$ cat config.mk
export PLATFORM = asap7
export DESIGN_NAME = multicycle_control_fsm
export DESIGN_NICKNAME = d
export VERILOG_FILES = /design/src/rtl/rv_ctrl_pkg.sv /design/src/rtl/mem_wait_timer.sv /design/src/rtl/multicycle_control_fsm.sv
export SDC_FILE = /design/constraint.sdc
export NUM_CORES = 1
export LEC_CHECK = 0
export BUFFER_PORTS_ARGS = -buffer_cell BUFx2_ASAP7_75t_R
export CAP_MARGIN = 20
export CORE_MARGIN = 3
export CORE_UTILIZATION = 30
export CORNER = BC
export CTS_BUF_LIST = BUFx16f_ASAP7_75t_R
export DETAILED_ROUTE_END_ITERATION = 8
export SYNTH_ARGS = -nofsm -noshare
export SYNTH_HDL_FRONTEND = slang
export SYNTH_SLANG_ARGS = --single-unit
$ cat constraint.sdc
# times in ps, capacitances in fF
create_clock -name clk -period 273 [get_ports clk]
set_input_delay 54.6 -clock clk [delete_from_list [all_inputs] [get_ports clk]]
set_output_delay 54.6 -clock clk [all_outputs]
set_load 0.5 [all_outputs]
$ cat src/rtl/rv_ctrl_pkg.sv
// Shared encodings for the multi-cycle RV32I control unit: opcodes, FSM states, datapath select codes.
// Latency: n/a (package only).
// Backpressure: n/a (package only).
package rv_ctrl_pkg;

  // Opcodes recognised by the control unit
  localparam logic [6:0] OP_LOAD   = 7'b0000011;
  localparam logic [6:0] OP_STORE  = 7'b0100011;
  localparam logic [6:0] OP_RTYPE  = 7'b0110011;
  localparam logic [6:0] OP_IALU   = 7'b0010011;
  localparam logic [6:0] OP_BRANCH = 7'b1100011;
  localparam logic [6:0] OP_JAL    = 7'b1101111;

  typedef enum logic [3:0] {
    S_FETCH    = 4'd0,
    S_DECODE   = 4'd1,
    S_MEMADR   = 4'd2,
    S_MEMREAD  = 4'd3,
    S_MEMWB    = 4'd4,
    S_MEMWRITE = 4'd5,
    S_EXECR    = 4'd6,
    S_EXECI    = 4'd7,
    S_ALUWB    = 4'd8,
    S_BRANCH   = 4'd9,
    S_JAL      = 4'd10,
    S_TRAP     = 4'd11
  } state_t;

  // ResultSrc
  localparam logic [1:0] RES_ALUOUT = 2'b00;
  localparam logic [1:0] RES_RDATA  = 2'b01;
  localparam logic [1:0] RES_ALURES = 2'b10;

  // ALUSrcA
  localparam logic [1:0] SRCA_PC    = 2'b00;
  localparam logic [1:0] SRCA_OLDPC = 2'b01;
  localparam logic [1:0] SRCA_RS1   = 2'b10;

  // ALUSrcB
  localparam logic [1:0] SRCB_RS2   = 2'b00;
  localparam logic [1:0] SRCB_IMM   = 2'b01;
  localparam logic [1:0] SRCB_FOUR  = 2'b10;

  // ImmSrc
  localparam logic [1:0] IMM_I      = 2'b00;
  localparam logic [1:0] IMM_S      = 2'b01;
  localparam logic [1:0] IMM_B      = 2'b10;
  localparam logic [1:0] IMM_J      = 2'b11;

  // ALUOp
  localparam logic [1:0] ALUOP_ADD  = 2'b00;
  localparam logic [1:0] ALUOP_SUB  = 2'b01;
  localparam logic [1:0] ALUOP_FUNC = 2'b10;

  // Immediate format follows the opcode alone, independent of FSM state
  function automatic logic [1:0] imm_sel(input logic [6:0] op);
    case (op)
      OP_STORE:  return IMM_S;
      OP_BRANCH: return IMM_B;
      OP_JAL:    return IMM_J;
      default:   return IMM_I;
    endcase
  endfunction

endpackage

$ cat src/rtl/mem_wait_timer.sv
// Counts memory wait cycles and flags when the wait budget is exhausted.
// Latency: expired is combinational from the current count and inc.
// Backpressure: none; inc is simply held while memory stalls, count saturates.
module mem_wait_timer #(
  parameter int MEM_TIMEOUT = 0,
  parameter int TO_W        = 8
) (
  input  logic clk,
  input  logic clear,
  input  logic inc,
  output logic expired
);

  // Expiry fires on the stalled cycle that would bring the count up to MEM_TIMEOUT
  localparam logic [TO_W-1:0] LIMIT = (MEM_TIMEOUT == 0) ? '0 : TO_W'(MEM_TIMEOUT - 1);

  logic [TO_W-1:0] r_cnt;

  // Wait counter: clear has priority, otherwise count stalled cycles and saturate at all-ones
  always_ff @(posedge clk) begin
    if (clear) begin
      r_cnt <= '0;
    end else if (inc && (r_cnt != '1)) begin
      r_cnt <= r_cnt + TO_W'(1);
    end
  end

  assign expired = (MEM_TIMEOUT != 0) && inc && (r_cnt >= LIMIT);

endmodule

$ cat src/rtl/multicycle_control_fsm.sv
// Multi-cycle RV32I control FSM (R/I-ALU, lw, sw, beq, jal); optional PERF_CNT_EN enables instret.
// Latency: R/I 4, lw 5, sw 4, beq 3, jal 4 cycles plus memory wait cycles.
// Backpressure: mem_req held until mem_ready; optional MEM_TIMEOUT traps on a stalled memory.
module multicycle_control_fsm
  import rv_ctrl_pkg::*;
#(
  parameter int MEM_TIMEOUT = 0,
  parameter int TO_W        = 8,
  parameter int CNT_W       = 32
) (
  input  logic             clk,
  input  logic             rst,
  input  logic [6:0]       Opcode,
  input  logic             ZeroFlag,
  input  logic             mem_ready,
  output logic             mem_req,
  output logic             AdrSrc,
  output logic             MemWrite,
  output logic             IRWrite,
  output logic             PCWrite,
  output logic             RegWrite,
  output logic [1:0]       ResultSrc,
  output logic [1:0]       ALUSrcA,
  output logic [1:0]       ALUSrcB,
  output logic [1:0]       ImmSrc,
  output logic [1:0]       ALUOp,
  output logic             trap,
  output logic [CNT_W-1:0] instret
);

  state_t r_state;
  state_t w_next;
  logic   w_mem_state;
  logic   w_wait_inc;
  logic   w_wait_clr;
  logic   w_expired;

  // mem_req is asserted exactly in these states, so derive the stall signal from state
  // rather than from the output to keep the combinational path acyclic.
  assign w_mem_state = (r_state == S_FETCH) || (r_state == S_MEMREAD) || (r_state == S_MEMWRITE);
  assign w_wait_inc  = w_mem_state && !mem_ready;
  // Any state change (including into a memory state) restarts the wait count.
  assign w_wait_clr  = rst || (w_next != r_state);

  mem_wait_timer #(
    .MEM_TIMEOUT (MEM_TIMEOUT),
    .TO_W        (TO_W)
  ) u_wait (
    .clk     (clk),
    .clear   (w_wait_clr),
    .inc     (w_wait_inc),
    .expired (w_expired)
  );

  assign ImmSrc = imm_sel(Opcode);

  // State register with synchronous reset to FETCH
  always_ff @(posedge clk) begin
    if (rst) begin
      r_state <= S_FETCH;
    end else begin
      r_state <= w_next;
    end
  end

  // Next-state and Moore outputs; IRWrite/PCWrite gated by mem_ready or ZeroFlag where noted
  always_comb begin
    w_next    = r_state;
    mem_req   = 1'b0;
    AdrSrc    = 1'b0;
    MemWrite  = 1'b0;
    IRWrite   = 1'b0;
    PCWrite   = 1'b0;
    RegWrite  = 1'b0;
    ResultSrc = RES_ALUOUT;
    ALUSrcA   = SRCA_PC;
    ALUSrcB   = SRCB_RS2;
    ALUOp     = ALUOP_ADD;
    trap      = 1'b0;
    case (r_state)
      S_FETCH: begin
        mem_req   = 1'b1;
        ALUSrcA   = SRCA_PC;
        ALUSrcB   = SRCB_FOUR;
        ALUOp     = ALUOP_ADD;
        ResultSrc = RES_ALURES;
        IRWrite   = mem_ready;
        PCWrite   = mem_ready;
        if (mem_ready)      w_next = S_DECODE;
        else if (w_expired) w_next = S_TRAP;
      end
      S_DECODE: begin
        // ALU precomputes the branch/jump target from the old PC
        ALUSrcA = SRCA_OLDPC;
        ALUSrcB = SRCB_IMM;
        ALUOp   = ALUOP_ADD;
        case (Opcode)
          OP_LOAD, OP_STORE: w_next = S_MEMADR;
          OP_RTYPE:          w_next = S_EXECR;
          OP_IALU:           w_next = S_EXECI;
          OP_BRANCH:         w_next = S_BRANCH;
          OP_JAL:            w_next = S_JAL;
          default:           w_next = S_TRAP;
        endcase
      end
      S_MEMADR: begin
        ALUSrcA = SRCA_RS1;
        ALUSrcB = SRCB_IMM;
        ALUOp   = ALUOP_ADD;
        w_next  = (Opcode == OP_LOAD) ? S_MEMREAD : S_MEMWRITE;
      end
      S_MEMREAD: begin
        mem_req = 1'b1;
        AdrSrc  = 1'b1;
        if (mem_ready)      w_next = S_MEMWB;
        else if (w_expired) w_next = S_TRAP;
      end
      S_MEMWB: begin
        ResultSrc = RES_RDATA;
        RegWrite  = 1'b1;
        w_next    = S_FETCH;
      end
      S_MEMWRITE: begin
        mem_req  = 1'b1;
        AdrSrc   = 1'b1;
        MemWrite = 1'b1;
        if (mem_ready)      w_next = S_FETCH;
        else if (w_expired) w_next = S_TRAP;
      end
      S_EXECR: begin
        ALUSrcA = SRCA_RS1;
        ALUSrcB = SRCB_RS2;
        ALUOp   = ALUOP_FUNC;
        w_next  = S_ALUWB;
      end
      S_EXECI: begin
        ALUSrcA = SRCA_RS1;
        ALUSrcB = SRCB_IMM;
        ALUOp   = ALUOP_FUNC;
        w_next  = S_ALUWB;
      end
      S_ALUWB: begin
        ResultSrc = RES_ALUOUT;
        RegWrite  = 1'b1;
        w_next    = S_FETCH;
      end
      S_BRANCH: begin
        ALUSrcA   = SRCA_RS1;
        ALUSrcB   = SRCB_RS2;
        ALUOp     = ALUOP_SUB;
        ResultSrc = RES_ALUOUT;
        PCWrite   = ZeroFlag;
        w_next    = S_FETCH;
      end
      S_JAL: begin
        // PC <- target computed in DECODE; ALU forms PC+4 for the link write in ALUWB
        ALUSrcA   = SRCA_OLDPC;
        ALUSrcB   = SRCB_FOUR;
        ALUOp     = ALUOP_ADD;
        ResultSrc = RES_ALUOUT;
        PCWrite   = 1'b1;
        w_next    = S_ALUWB;
      end
      S_TRAP: begin
        trap   = 1'b1;
        w_next = S_TRAP;
      end
      default: begin
        w_next = S_TRAP;
      end
    endcase
  end

`ifdef PERF_CNT_EN
  logic [CNT_W-1:0] r_instret;
  logic             w_retire;

  assign w_retire = (w_next == S_FETCH) &&
                    ((r_state == S_MEMWB) || (r_state == S_MEMWRITE) ||
                     (r_state == S_ALUWB) || (r_state == S_BRANCH));

  // Retired-instruction counter, wraps naturally at 2^CNT_W
  always_ff @(posedge clk) begin
    if (rst) begin
      r_instret <= '0;
    end else if (w_retire) begin
      r_instret <= r_instret + CNT_W'(1);
    end
  end

  assign instret = r_instret;
`else
  assign instret = '0;
`endif

endmodule

Word-level counts from Yosys, hierarchy flattened
Index checks and enable logic that the tools add are counted.
- bits in registers: 4
- word-level logic and storage cells: 52
- equality and inequality tests: 20
- multiplexer cells: 18
- reductions and logical operators: 13
- operators by type and width (kind ; count):
    $pmux W4 S7 ; 1
    $pmux W4 S5 ; 1
    $eq A4 B3 Y1 const B ; 4
    $eq A4 B4 Y1 const B ; 4
    $pmux W2 S2 ; 4
    $eq A7 B6 Y1 const B ; 2
    $eq A7 B7 Y1 const B ; 2
    $mux W4 ; 3
    $reduce_or A2 Y1 ; 6
    $reduce_or A3 Y1 ; 4
    $eq A4 B2 Y1 const B ; 2
    $eq A7 B2 Y1 const B ; 1
    $eq A7 B5 Y1 const B ; 1
    $mux W1 ; 6
    $ne A2 B2 Y1 const B ; 3
    $pmux W2 S3 ; 1
    $eq A4 B1 Y1 const B ; 1
    $logic_not A4 Y1 ; 1
    $reduce_or A4 Y1 ; 1
    $mux W3 ; 1
    $pmux W1 S3 ; 1
    $reduce_and A3 Y1 ; 1

Longest topological paths before layout
Gate-level depths: netlist of the first run.
- word-level depth: 4
- mapped depth: 7
- gate-level depth less buffers: 5

Cells and area by module
Synthesis of the first run repeated with hierarchy kept, for this count alone.
- cell total of the unflattened synthesis: 141
- area, all modules: 13.209 sq um
- by module, submodules not included (module ; times used ; cells an instance ; area an instance (sq um) ; seq. area each (sq um)):
    multicycle_control_fsm ; 1 ; 139 ; 13.093 ; 1.166
    mem_wait_timer ; 1 ; 2 ; 0.117 ; 0.000

Worst setup path before layout of the first run
OpenSTA, ideal clock, no wires.
- path kind: register -> output
- start: register r_state[1]
- end: output PCWrite
- arrival: 135.1 ps
- data required time: 218.4 ps
- setup slack: 83.3 ps
- cell stages (with the launch flop): 6
- cells stage by stage: DFFHQNx1 BUFx3 AND2x2 AO21x1 AO32x1 AND2x2
- cells in the longest elaborated chain, start to end: 2
- RTL lines (item ; line ; text):
    from (decl) ; multicycle_control_fsm.sv:31 ; state_t r_state;
    from (signal assigned) ; multicycle_control_fsm.sv:62 ; r_state <= w_next;
    $eq A4 B4 Y1 or $logic_not A4 Y1 (tied branches) ; multicycle_control_fsm.sv:80 ; case (r_state)
    $pmux W1 S3 * ; multicycle_control_fsm.sv:80 ;
    to (decl) ; multicycle_control_fsm.sv:20 ; output logic PCWrite,
Mark *: on every way between the ends. The rest lies on a longest branch, timed or not.

Final worst setup path of the first run
Same ends and word-level chain as after synthesis.

==> impl_metrics.toml, run 1 <==
[worst_setup_path]
regToRegStartpoint = "r_state[2]$_SDFFE_PP0P_"
cp_top_family = "flip-flops"
cp.buffers_inverters = 1
cp-end-kind = "output pin"
path_cells = "AND2x2, AO21x1, AO32x1, AND2x2, BUFx2"
critical-path-max-stage-delay_ps = 66
timing.rr.end = "r_state[0]$_SDFFE_PP0P_"
arrival_ps = 188
cp_num_cells = 5
ff2ff_path_depth = 6
critPathKind = "reg -> out"
cpMostUsedCell = "AND2x2"
worstPathMaxFanout = 14
slowest_stage = "DFFHQNx1"
rrSetupSlack_ps = 76
critPathLaunch = "r_state[1]$_SDFFE_PP0P_"
required_ps = 218
worst_setup_path_start_kind = "flop"

[clock_tree]
cts_resized = 0
postCtsHoldBufs = 0
htree_num_levels = 1
clkTransAtPathRegs_ps = 5
cts_buffer_depth = 2
clock_latency_ps = 26
cts_buffers = 3
cts_tree = "built"
root_buffer = "BUFx16f"
clkSinkCount = 4
cts_setup_buffers = 0

[worst_hold_path]
hp-start = "rst"
hold_path.class = "in -> reg"
worstHoldPathCells = 3
holdPathEnd = "r_state[1]$_SDFFE_PP0P_"

[yosys]
ys_seq_area_frac = 0.100
synth_area_per_cell_um2 = 0.0963
syn_inst = 121
yosys_warnings = 1
ys_seq_elements = 4
synth.distinct_cells = 29
synthesis.area_um2 = 11.6

[drt]
dr.pass1.iters = 2
post_drt_via_cell_ratio = 5.32
antenna_left = 0
drt_wl_total_um = 370
wl_per_cell_um = 1.96
initialDrtViolationCount = 7
dr_total_vias = 1005
route.detailed.drc = 0

[global_routing]
grt_pass1_vias = 1018
grt_overflow = 0
grt_start_max_net_pins = 15
grt_util_all_layers = 0.0288
grt_first_pass_wirelength_um = 523

[placed_design]
hpwl_um = 338
placed_cell_area_um2 = 13.4
gp_congestion = 0.467
port_buffers = 27

[timing]
timing.final.crit_share = 0.888
hold_viol = 0
setup_tns_ps = 0
worst_slew_pin_slew_ps = 81.6
rsz0062_at_grt = "false"
relSlewSlack = 0.745
fin_crit_ps = 242
fin_hold_ws_ps = 50.5
setup_violations = 0
fmax_mhz = 4120
skew_ps = 0.534
final-max-slew-violation-count = 0

[layout]
largest_reg_flops = 4
largest-register = "r_state"
area_growth_pct = 23.2
reg_top3 = "r_state x4"
drive_gt1_frac = 0.407
fin_util = 0.392
diodes = 0
nFillCells = 196
fin_nets = 158
final_cell_area_um2 = 14.3

[power_and_ir_drop]
power.density_nw_per_um2 = 33400
ir_worst_vdd_uv = 5620
p_leak_nw = 8.50

[floorplan]
die_h_um = 12.2
fp-row-count = 22
die_area_um2 = 150
ios = 60
die_x_um = 12.2
coreArea_um2 = 36.6
start_util = 0.319

[flow_run]
maxCapViolCount = 0

[run_status]
status = "complete, no violations"
## placed cells by master, fill, tap and decap left out
cell,count
AO21x1,6
AND3x1,8
TIELOx1,32
AND4x1,2
DFFHQNx1,4
NOR2x1,6
OAI21x1,3
OA211x2,3
BUFx16f,3
AND2x2,12
BUFx2,27
NOR3x1,1
OR2x2,1
AO22x2,1
AND4x2,1
OR3x1,5
BUFx3,2
XOR2x2,1
AOI21x1,3
AO21x2,1
NAND2x1,2
NAND3x1,1
AND5x1,4
INVx1,7
AO32x1,1
AO22x1,1
OA21x2,6
XNOR2x2,1
## tightest hold or removal path, stage by stage
cell	delay (ps)
BUFx2	14
AOI21x1	6
OA21x2	11
## cell usage after synthesis
master	count	area [um^2]
AND3x1	8	0.700
AO22x1	1	0.131
BUFx3	1	0.0875
OAI21x1	3	0.350
BUFx6f	2	0.292
AND4x2	1	0.117
NAND3x1	1	0.160
AO32x1	1	0.117
INVx1	7	0.306
AND5x1	4	0.467
BUFx2	35	2.55
OA211x2	3	0.350
NOR3x1	1	0.160
AO21x2	1	0.102
XNOR2x2	1	0.160
TIELOx1	1	0.0437
XOR2x2	1	0.160
AND4x1	2	0.204
NAND2x1	2	0.175
OR3x1	5	0.437
OR2x2	1	0.0875
BUFx4f	1	0.117
AND2x2	12	1.05
AOI21x1	3	0.350
DFFHQNx1	4	1.17
AO21x1	6	0.525
NOR2x1	6	0.525
AO22x2	1	0.146
OA21x2	6	0.612
## layout make-up
| type | count | area (um^2) | area share |
|---|---|---|---|
| tie cells | 32 | 1.40 | 0.0976 |
| clock buffers | 3 | 0.962 | 0.0671 |
| repair buffers | 29 | 2.14 | 0.149 |
| well taps | 44 | 1.28 | 0.0894 |
| inverters | 7 | 0.306 | 0.0213 |
| flip-flops and latches | 4 | 1.17 | 0.0813 |
| multi-input cells | 70 | 7.09 | 0.494 |
## kinds of logic (layout without fill, tap and decap cells)
kind of cell,count (synthesis),after routing,synth area share
buffers and inverters,46,39,0.288
and+or+nand+nor,43,43,0.350
AOI/OAI and AO/OA,25,25,0.230
DFF,4,4,0.100
xor gates and xnor gates,2,2,0.0275
other,1,32,0.00375
## power by group
| part | leakage, nW | switching, mW | internal, mW | total (mW) |
|---|---|---|---|---|
| sequential | 0.645 | 0.0364 | 0.0420 | 0.0784 |
| combinational | 6.88 | 0.117 | 0.167 | 0.284 |
| clock | 0.978 | 0.0177 | 0.0995 | 0.117 |
| total | 8.50 | 0.171 | 0.308 | 0.480 |
## metrics by stage
step / std cells / total power, mW / setup WS [ps]
final: 189 / 0.480 / 30.6
after global routing: 189 / 0.503 / 23.2
after floorplan: 152 / 0.324 / 83.3
after global placement: 186 / 0.365 / 58.2
after CTS: 189 / 0.485 / 30.7
after detailed placement: 186 / 0.366 / 57.0
## worst max-delay path by stage
stage                  to  slack, ps
3_5_place_dp    ImmSrc[0]         57
5_1_grt        ALUSrcA[1]         23
2_1_floorplan     PCWrite         83
3_3_place_gp    ImmSrc[0]         58
6_report          PCWrite         31
4_1_cts           PCWrite         31
## metal layers
layer,up-vias,routed length [um],track usage
M5,0,58,0.0232
M3,84,161,0.0550
M1,397,-,-
M7,-,0,0
M2,483,78,0.0335
M6,0,0,0
M4,41,71,0.0332
(Power assumes the default switching activity.)
==> run 2, diff against run 1 <==
- REMOVE_ABC_BUFFERS: unset -> 1
==> impl_metrics.toml, run 2 (same netlist as run 1, synthesis figures left out) <==
[run_status]
status = "complete, no violations"

[clock_tree]
clock_latency_ps = 26
postCtsHoldBufs = 0
cts_resized = 0
clkSinkCount = 4
htree_num_levels = 1
cts_setup_buffers = 0
clkTransAtPathRegs_ps = 5
cts_buffers = 3
cts_tree = "built"
root_buffer = "BUFx16f"
cts_buffer_depth = 2

[power_and_ir_drop]
power_frac_comb = 0.589
p_sw_mw = 0.172
internal_power_mw = 0.307
p_leak_nw = 8.38
power.density_nw_per_um2 = 33500
ir_worst_vdd_uv = 6100
total_power_mw = 0.478
netSwitchingFraction = 0.359
seq_power_share = 0.166
clkPwrFrac = 0.246

[global_routing]
grt_first_pass_wirelength_um = 551
grt_pass1_vias = 1013
grt_start_max_net_pins = 18
grt_overflow = 0
grt_util_all_layers = 0.0301

[layout]
diodes = 0
largest_reg_flops = 4
largest-register = "r_state"
area_growth_pct = 22.4
final_cells = 188
final_cell_area_um2 = 14.3
drive_gt1_frac = 0.403
fin_nets = 157
mostFrequentLayoutCells = "TIELOx1, BUFx2, AND2x2"
fin_util = 0.390
final_common_cell = "TIELOx1"
reg_top3 = "r_state x4"

[drt]
initialDrtViolationCount = 1
antenna_left = 0
drt_wl_total_um = 378
post_drt_via_cell_ratio = 5.49
wl_m3_um = 164
wl_per_cell_um = 2.01
dr.pass1.iters = 4
wl_m4_um = 71
dr_total_vias = 1033
route.detailed.drc = 0
wl_m2_um = 95

[worst_setup_path]
arrival_ps = 192
worst_setup_path_start_kind = "flop"
required_ps = 218
critPathKind = "reg -> out"
worstPathMaxFanout = 17
cp-end-kind = "output pin"

[timing]
relSlewSlack = 0.693
timing.final.crit_share = 0.904
rsz0062_at_grt = "false"
final-max-slew-violation-count = 0
worst_slack_ps = 26.2
skew_ps = 0.500
fin_crit_ps = 247
setup_tns_ps = 0
setup_violations = 0
worst_slew_pin_slew_ps = 98.4
hold_viol = 0
fmax_mhz = 4050
fin_hold_ws_ps = 50.9

[floorplan]
die_x_um = 12.2
ios = 60
die_h_um = 12.2
start_util = 0.319
die_area_um2 = 150
fp-row-count = 22
coreArea_um2 = 36.6

[placed_design]
dp_slack_ps = 55.6
hpwl_um = 339
port_buffers = 27
place_inst = 185
gp_congestion = 0.479
placed_cell_area_um2 = 13.3

[worst_hold_path]
hold_path.class = "in -> reg"

[flow_run]
maxCapViolCount = 0
run 2: cell count changes in the layout (fill, tap and decap cells not counted):
cell / delta
BUFx3: -1
run 2: power by group through the flow:
stage	combinational [mW]	sequential [mW]	clock, mW
floorplan	0.199	0.0808	0
global placement	0.284	0.0791	0
detailed placement	0.285	0.0790	0
CTS	0.286	0.0790	0.118
global route	0.301	0.0811	0.120
finish	0.281	0.0793	0.117
run 2: layout make-up:
class	instances	area (um^2)
fillers	211	22.3
multi-input cells	70	7.09
repair buffers	28	2.06
tie cells	32	1.40
well taps	44	1.28
flip-flops and latches	4	1.17
clock buffers	3	0.962
inverters	7	0.306
run 2: path summary, 6_finish.rpt:
| kind | from | endpoint | slack (ps) | cells after the start |
|---|---|---|---|---|
| worst max-delay path | r_state[2]$_SDFFE_PP0P_ | mem_req | 26 | 5 |
| worst min-delay path | rst | r_state[2]$_SDFFE_PP0P_ | 51 | 3 |
| worst max register to register | r_state[2]$_SDFFE_PP0P_ | r_state[1]$_SDFFE_PP0P_ | 78 | 5 |
| worst min register to register | r_state[1]$_SDFFE_PP0P_ | r_state[1]$_SDFFE_PP0P_ | 76 | 2 |
run 2: worst max-delay path: stages, from the launching register on:
cell,delay [ps]
DFFHQNx1,74
INVx1,16
AND2x2,23
AO21x1,19
OR2x2,16
BUFx2,13
run 2: metal layers:
| layer | up-vias | share of wire | GRT usage |
|---|---|---|---|
| M1 | 395 | - | - |
| M2 | 504 | 0.25 | 0.0417 |
| M3 | 97 | 0.43 | 0.0568 |
| M4 | 37 | 0.19 | 0.0282 |
| M5 | 0 | 0.12 | 0.0238 |
| M6 | 0 | 0 | 0 |
| M7 | - | 0 | 0 |
==> run 3, diff against run 2 <==
- CAP_MARGIN: 20 -> unset
- clock period: 273 -> 226 ps (I/O delays scaled with it)
==> impl_metrics.toml, run 3 (same netlist as run 1, synthesis figures left out) <==
[worst_setup_path]
arrival_ps = 174
required_ps = 181
worst_setup_path_start_kind = "flop"
cp-end-kind = "output pin"
critPathKind = "reg -> out"
worstPathMaxFanout = 12

[timing]
final-max-slew-violation-count = 0
fmax_mhz = 4550
setup_violations = 0
relSlewSlack = 0.857
setup_tns_ps = 0
rsz0062_at_grt = "false"
fin_crit_ps = 220
hold_viol = 0
timing.final.crit_share = 0.972
worst_slew_pin_slew_ps = 45.8
skew_ps = 0.535

[flow_run]
maxCapViolCount = 0

[drt]
wl_m2_um = 105
antenna_left = 0
initialDrtViolationCount = 3
post_drt_via_cell_ratio = 5.38
dr_total_vias = 1027
wl_per_cell_um = 1.99
wl_m4_um = 64
dr.pass1.iters = 4
route.detailed.drc = 0
drt_wl_total_um = 380
wl_m3_um = 156

[run_status]
status = "complete, no violations"

[global_routing]
grt_first_pass_wirelength_um = 559
grt_pass1_vias = 1036
grt_util_all_layers = 0.0306
grt_overflow = 0
grt_start_max_net_pins = 15

[clock_tree]
root_buffer = "BUFx16f"
cts_buffers = 3
clkTransAtPathRegs_ps = 5
cts_tree = "built"
cts_buffer_depth = 2
htree_num_levels = 1
clock_latency_ps = 26
clkSinkCount = 4

[layout]
nFillCells = 212
reg_top3 = "r_state x4"
fin_nets = 160
regArea_um2 = 1.18
diodes = 0
mostFrequentLayoutCells = "TIELOx1, BUFx2, AND2x2"
final_common_cell = "TIELOx1"
multiInputGateArea_um2 = 7.09
largest-register = "r_state"
drive_gt1_frac = 0.422
area_growth_pct = 24.8
largest_reg_flops = 4

[placed_design]
hpwl_um = 344
gp_congestion = 0.485
port_buffers = 27

[worst_hold_path]
hold_path.class = "in -> reg"

[floorplan]
ios = 60
die_x_um = 12.2
die_h_um = 12.2
die_area_um2 = 150
start_util = 0.319
coreArea_um2 = 36.6
fp-row-count = 22

[power_and_ir_drop]
ir_worst_vdd_uv = 7500
total_power_mw = 0.590
power.density_nw_per_um2 = 40600
p_leak_nw = 8.77
==> run 3: worst max-delay path, stage by stage (launching register included) <==
cell	delay (ps)
DFFHQNx2	58
AND2x2	27
AO21x1	15
AO32x1	21
AND2x2	14
BUFx2	13
==> run 3: worst paths after layout <==
check | to | slack, ps | startpoint | cells after the start
worst max-delay path | PCWrite | 6 | r_state[1]$_SDFFE_PP0P_ | 5
worst min-delay path | r_state[2]$_SDFFE_PP0P_ | 42 | rst | 3
worst max register to register | r_state[0]$_SDFFE_PP0P_ | 38 | r_state[2]$_SDFFE_PP0P_ | 6
worst min register to register | r_state[1]$_SDFFE_PP0P_ | 68 | r_state[1]$_SDFFE_PP0P_ | 2
==> run 3: through the flow <==
step                      setup slack [ps]  instances  hold WS (ps)   util  area, um^2
final                                 6.35        191          41.8  0.398        14.5
after floorplan                       32.0        113          50.1      -        9.96
after CTS                             5.77        191          41.2  0.398        14.5
after global placement                26.9        188          68.5  0.371        13.6
after global routing                  1.59        191          42.7  0.398        14.5
after detailed placement              25.8        188          68.9  0.371        13.6
==> run 3: routing by layer <==
layer | track usage | share of wire
M5 | 0.0276 | 0.14
M7 | 0 | 0
M2 | 0.0458 | 0.28
M4 | 0.0260 | 0.17
M6 | 0 | 0
M3 | 0.0541 | 0.41
==> run 3: report_power, final <==
group | total, mW | switching [mW] | internal, mW | leakage, nW
logic | 0.372 | 0.165 | 0.207 | 7.11
clock network | 0.141 | 0.0211 | 0.120 | 0.978
registers | 0.0765 | 0.0249 | 0.0516 | 0.687
total | 0.590 | 0.211 | 0.379 | 8.77
==> run 3: layout make-up <==
type | instances | area share
Tap cell | 44 | 0.0883
Inverter | 7 | 0.0211
Tie cell | 32 | 0.0963
Sequential cell | 4 | 0.0812
Multi-Input combinational cell | 70 | 0.487
Clock buffer | 3 | 0.0662
Timing Repair Buffer | 31 | 0.159
==> run 3: repair_timing <==
item                       4_1_cts  5_1_grt
resized for setup                1        0
hold buffers                     0        0
setup buffers                    0        0
setup endpoints to repair        2        0
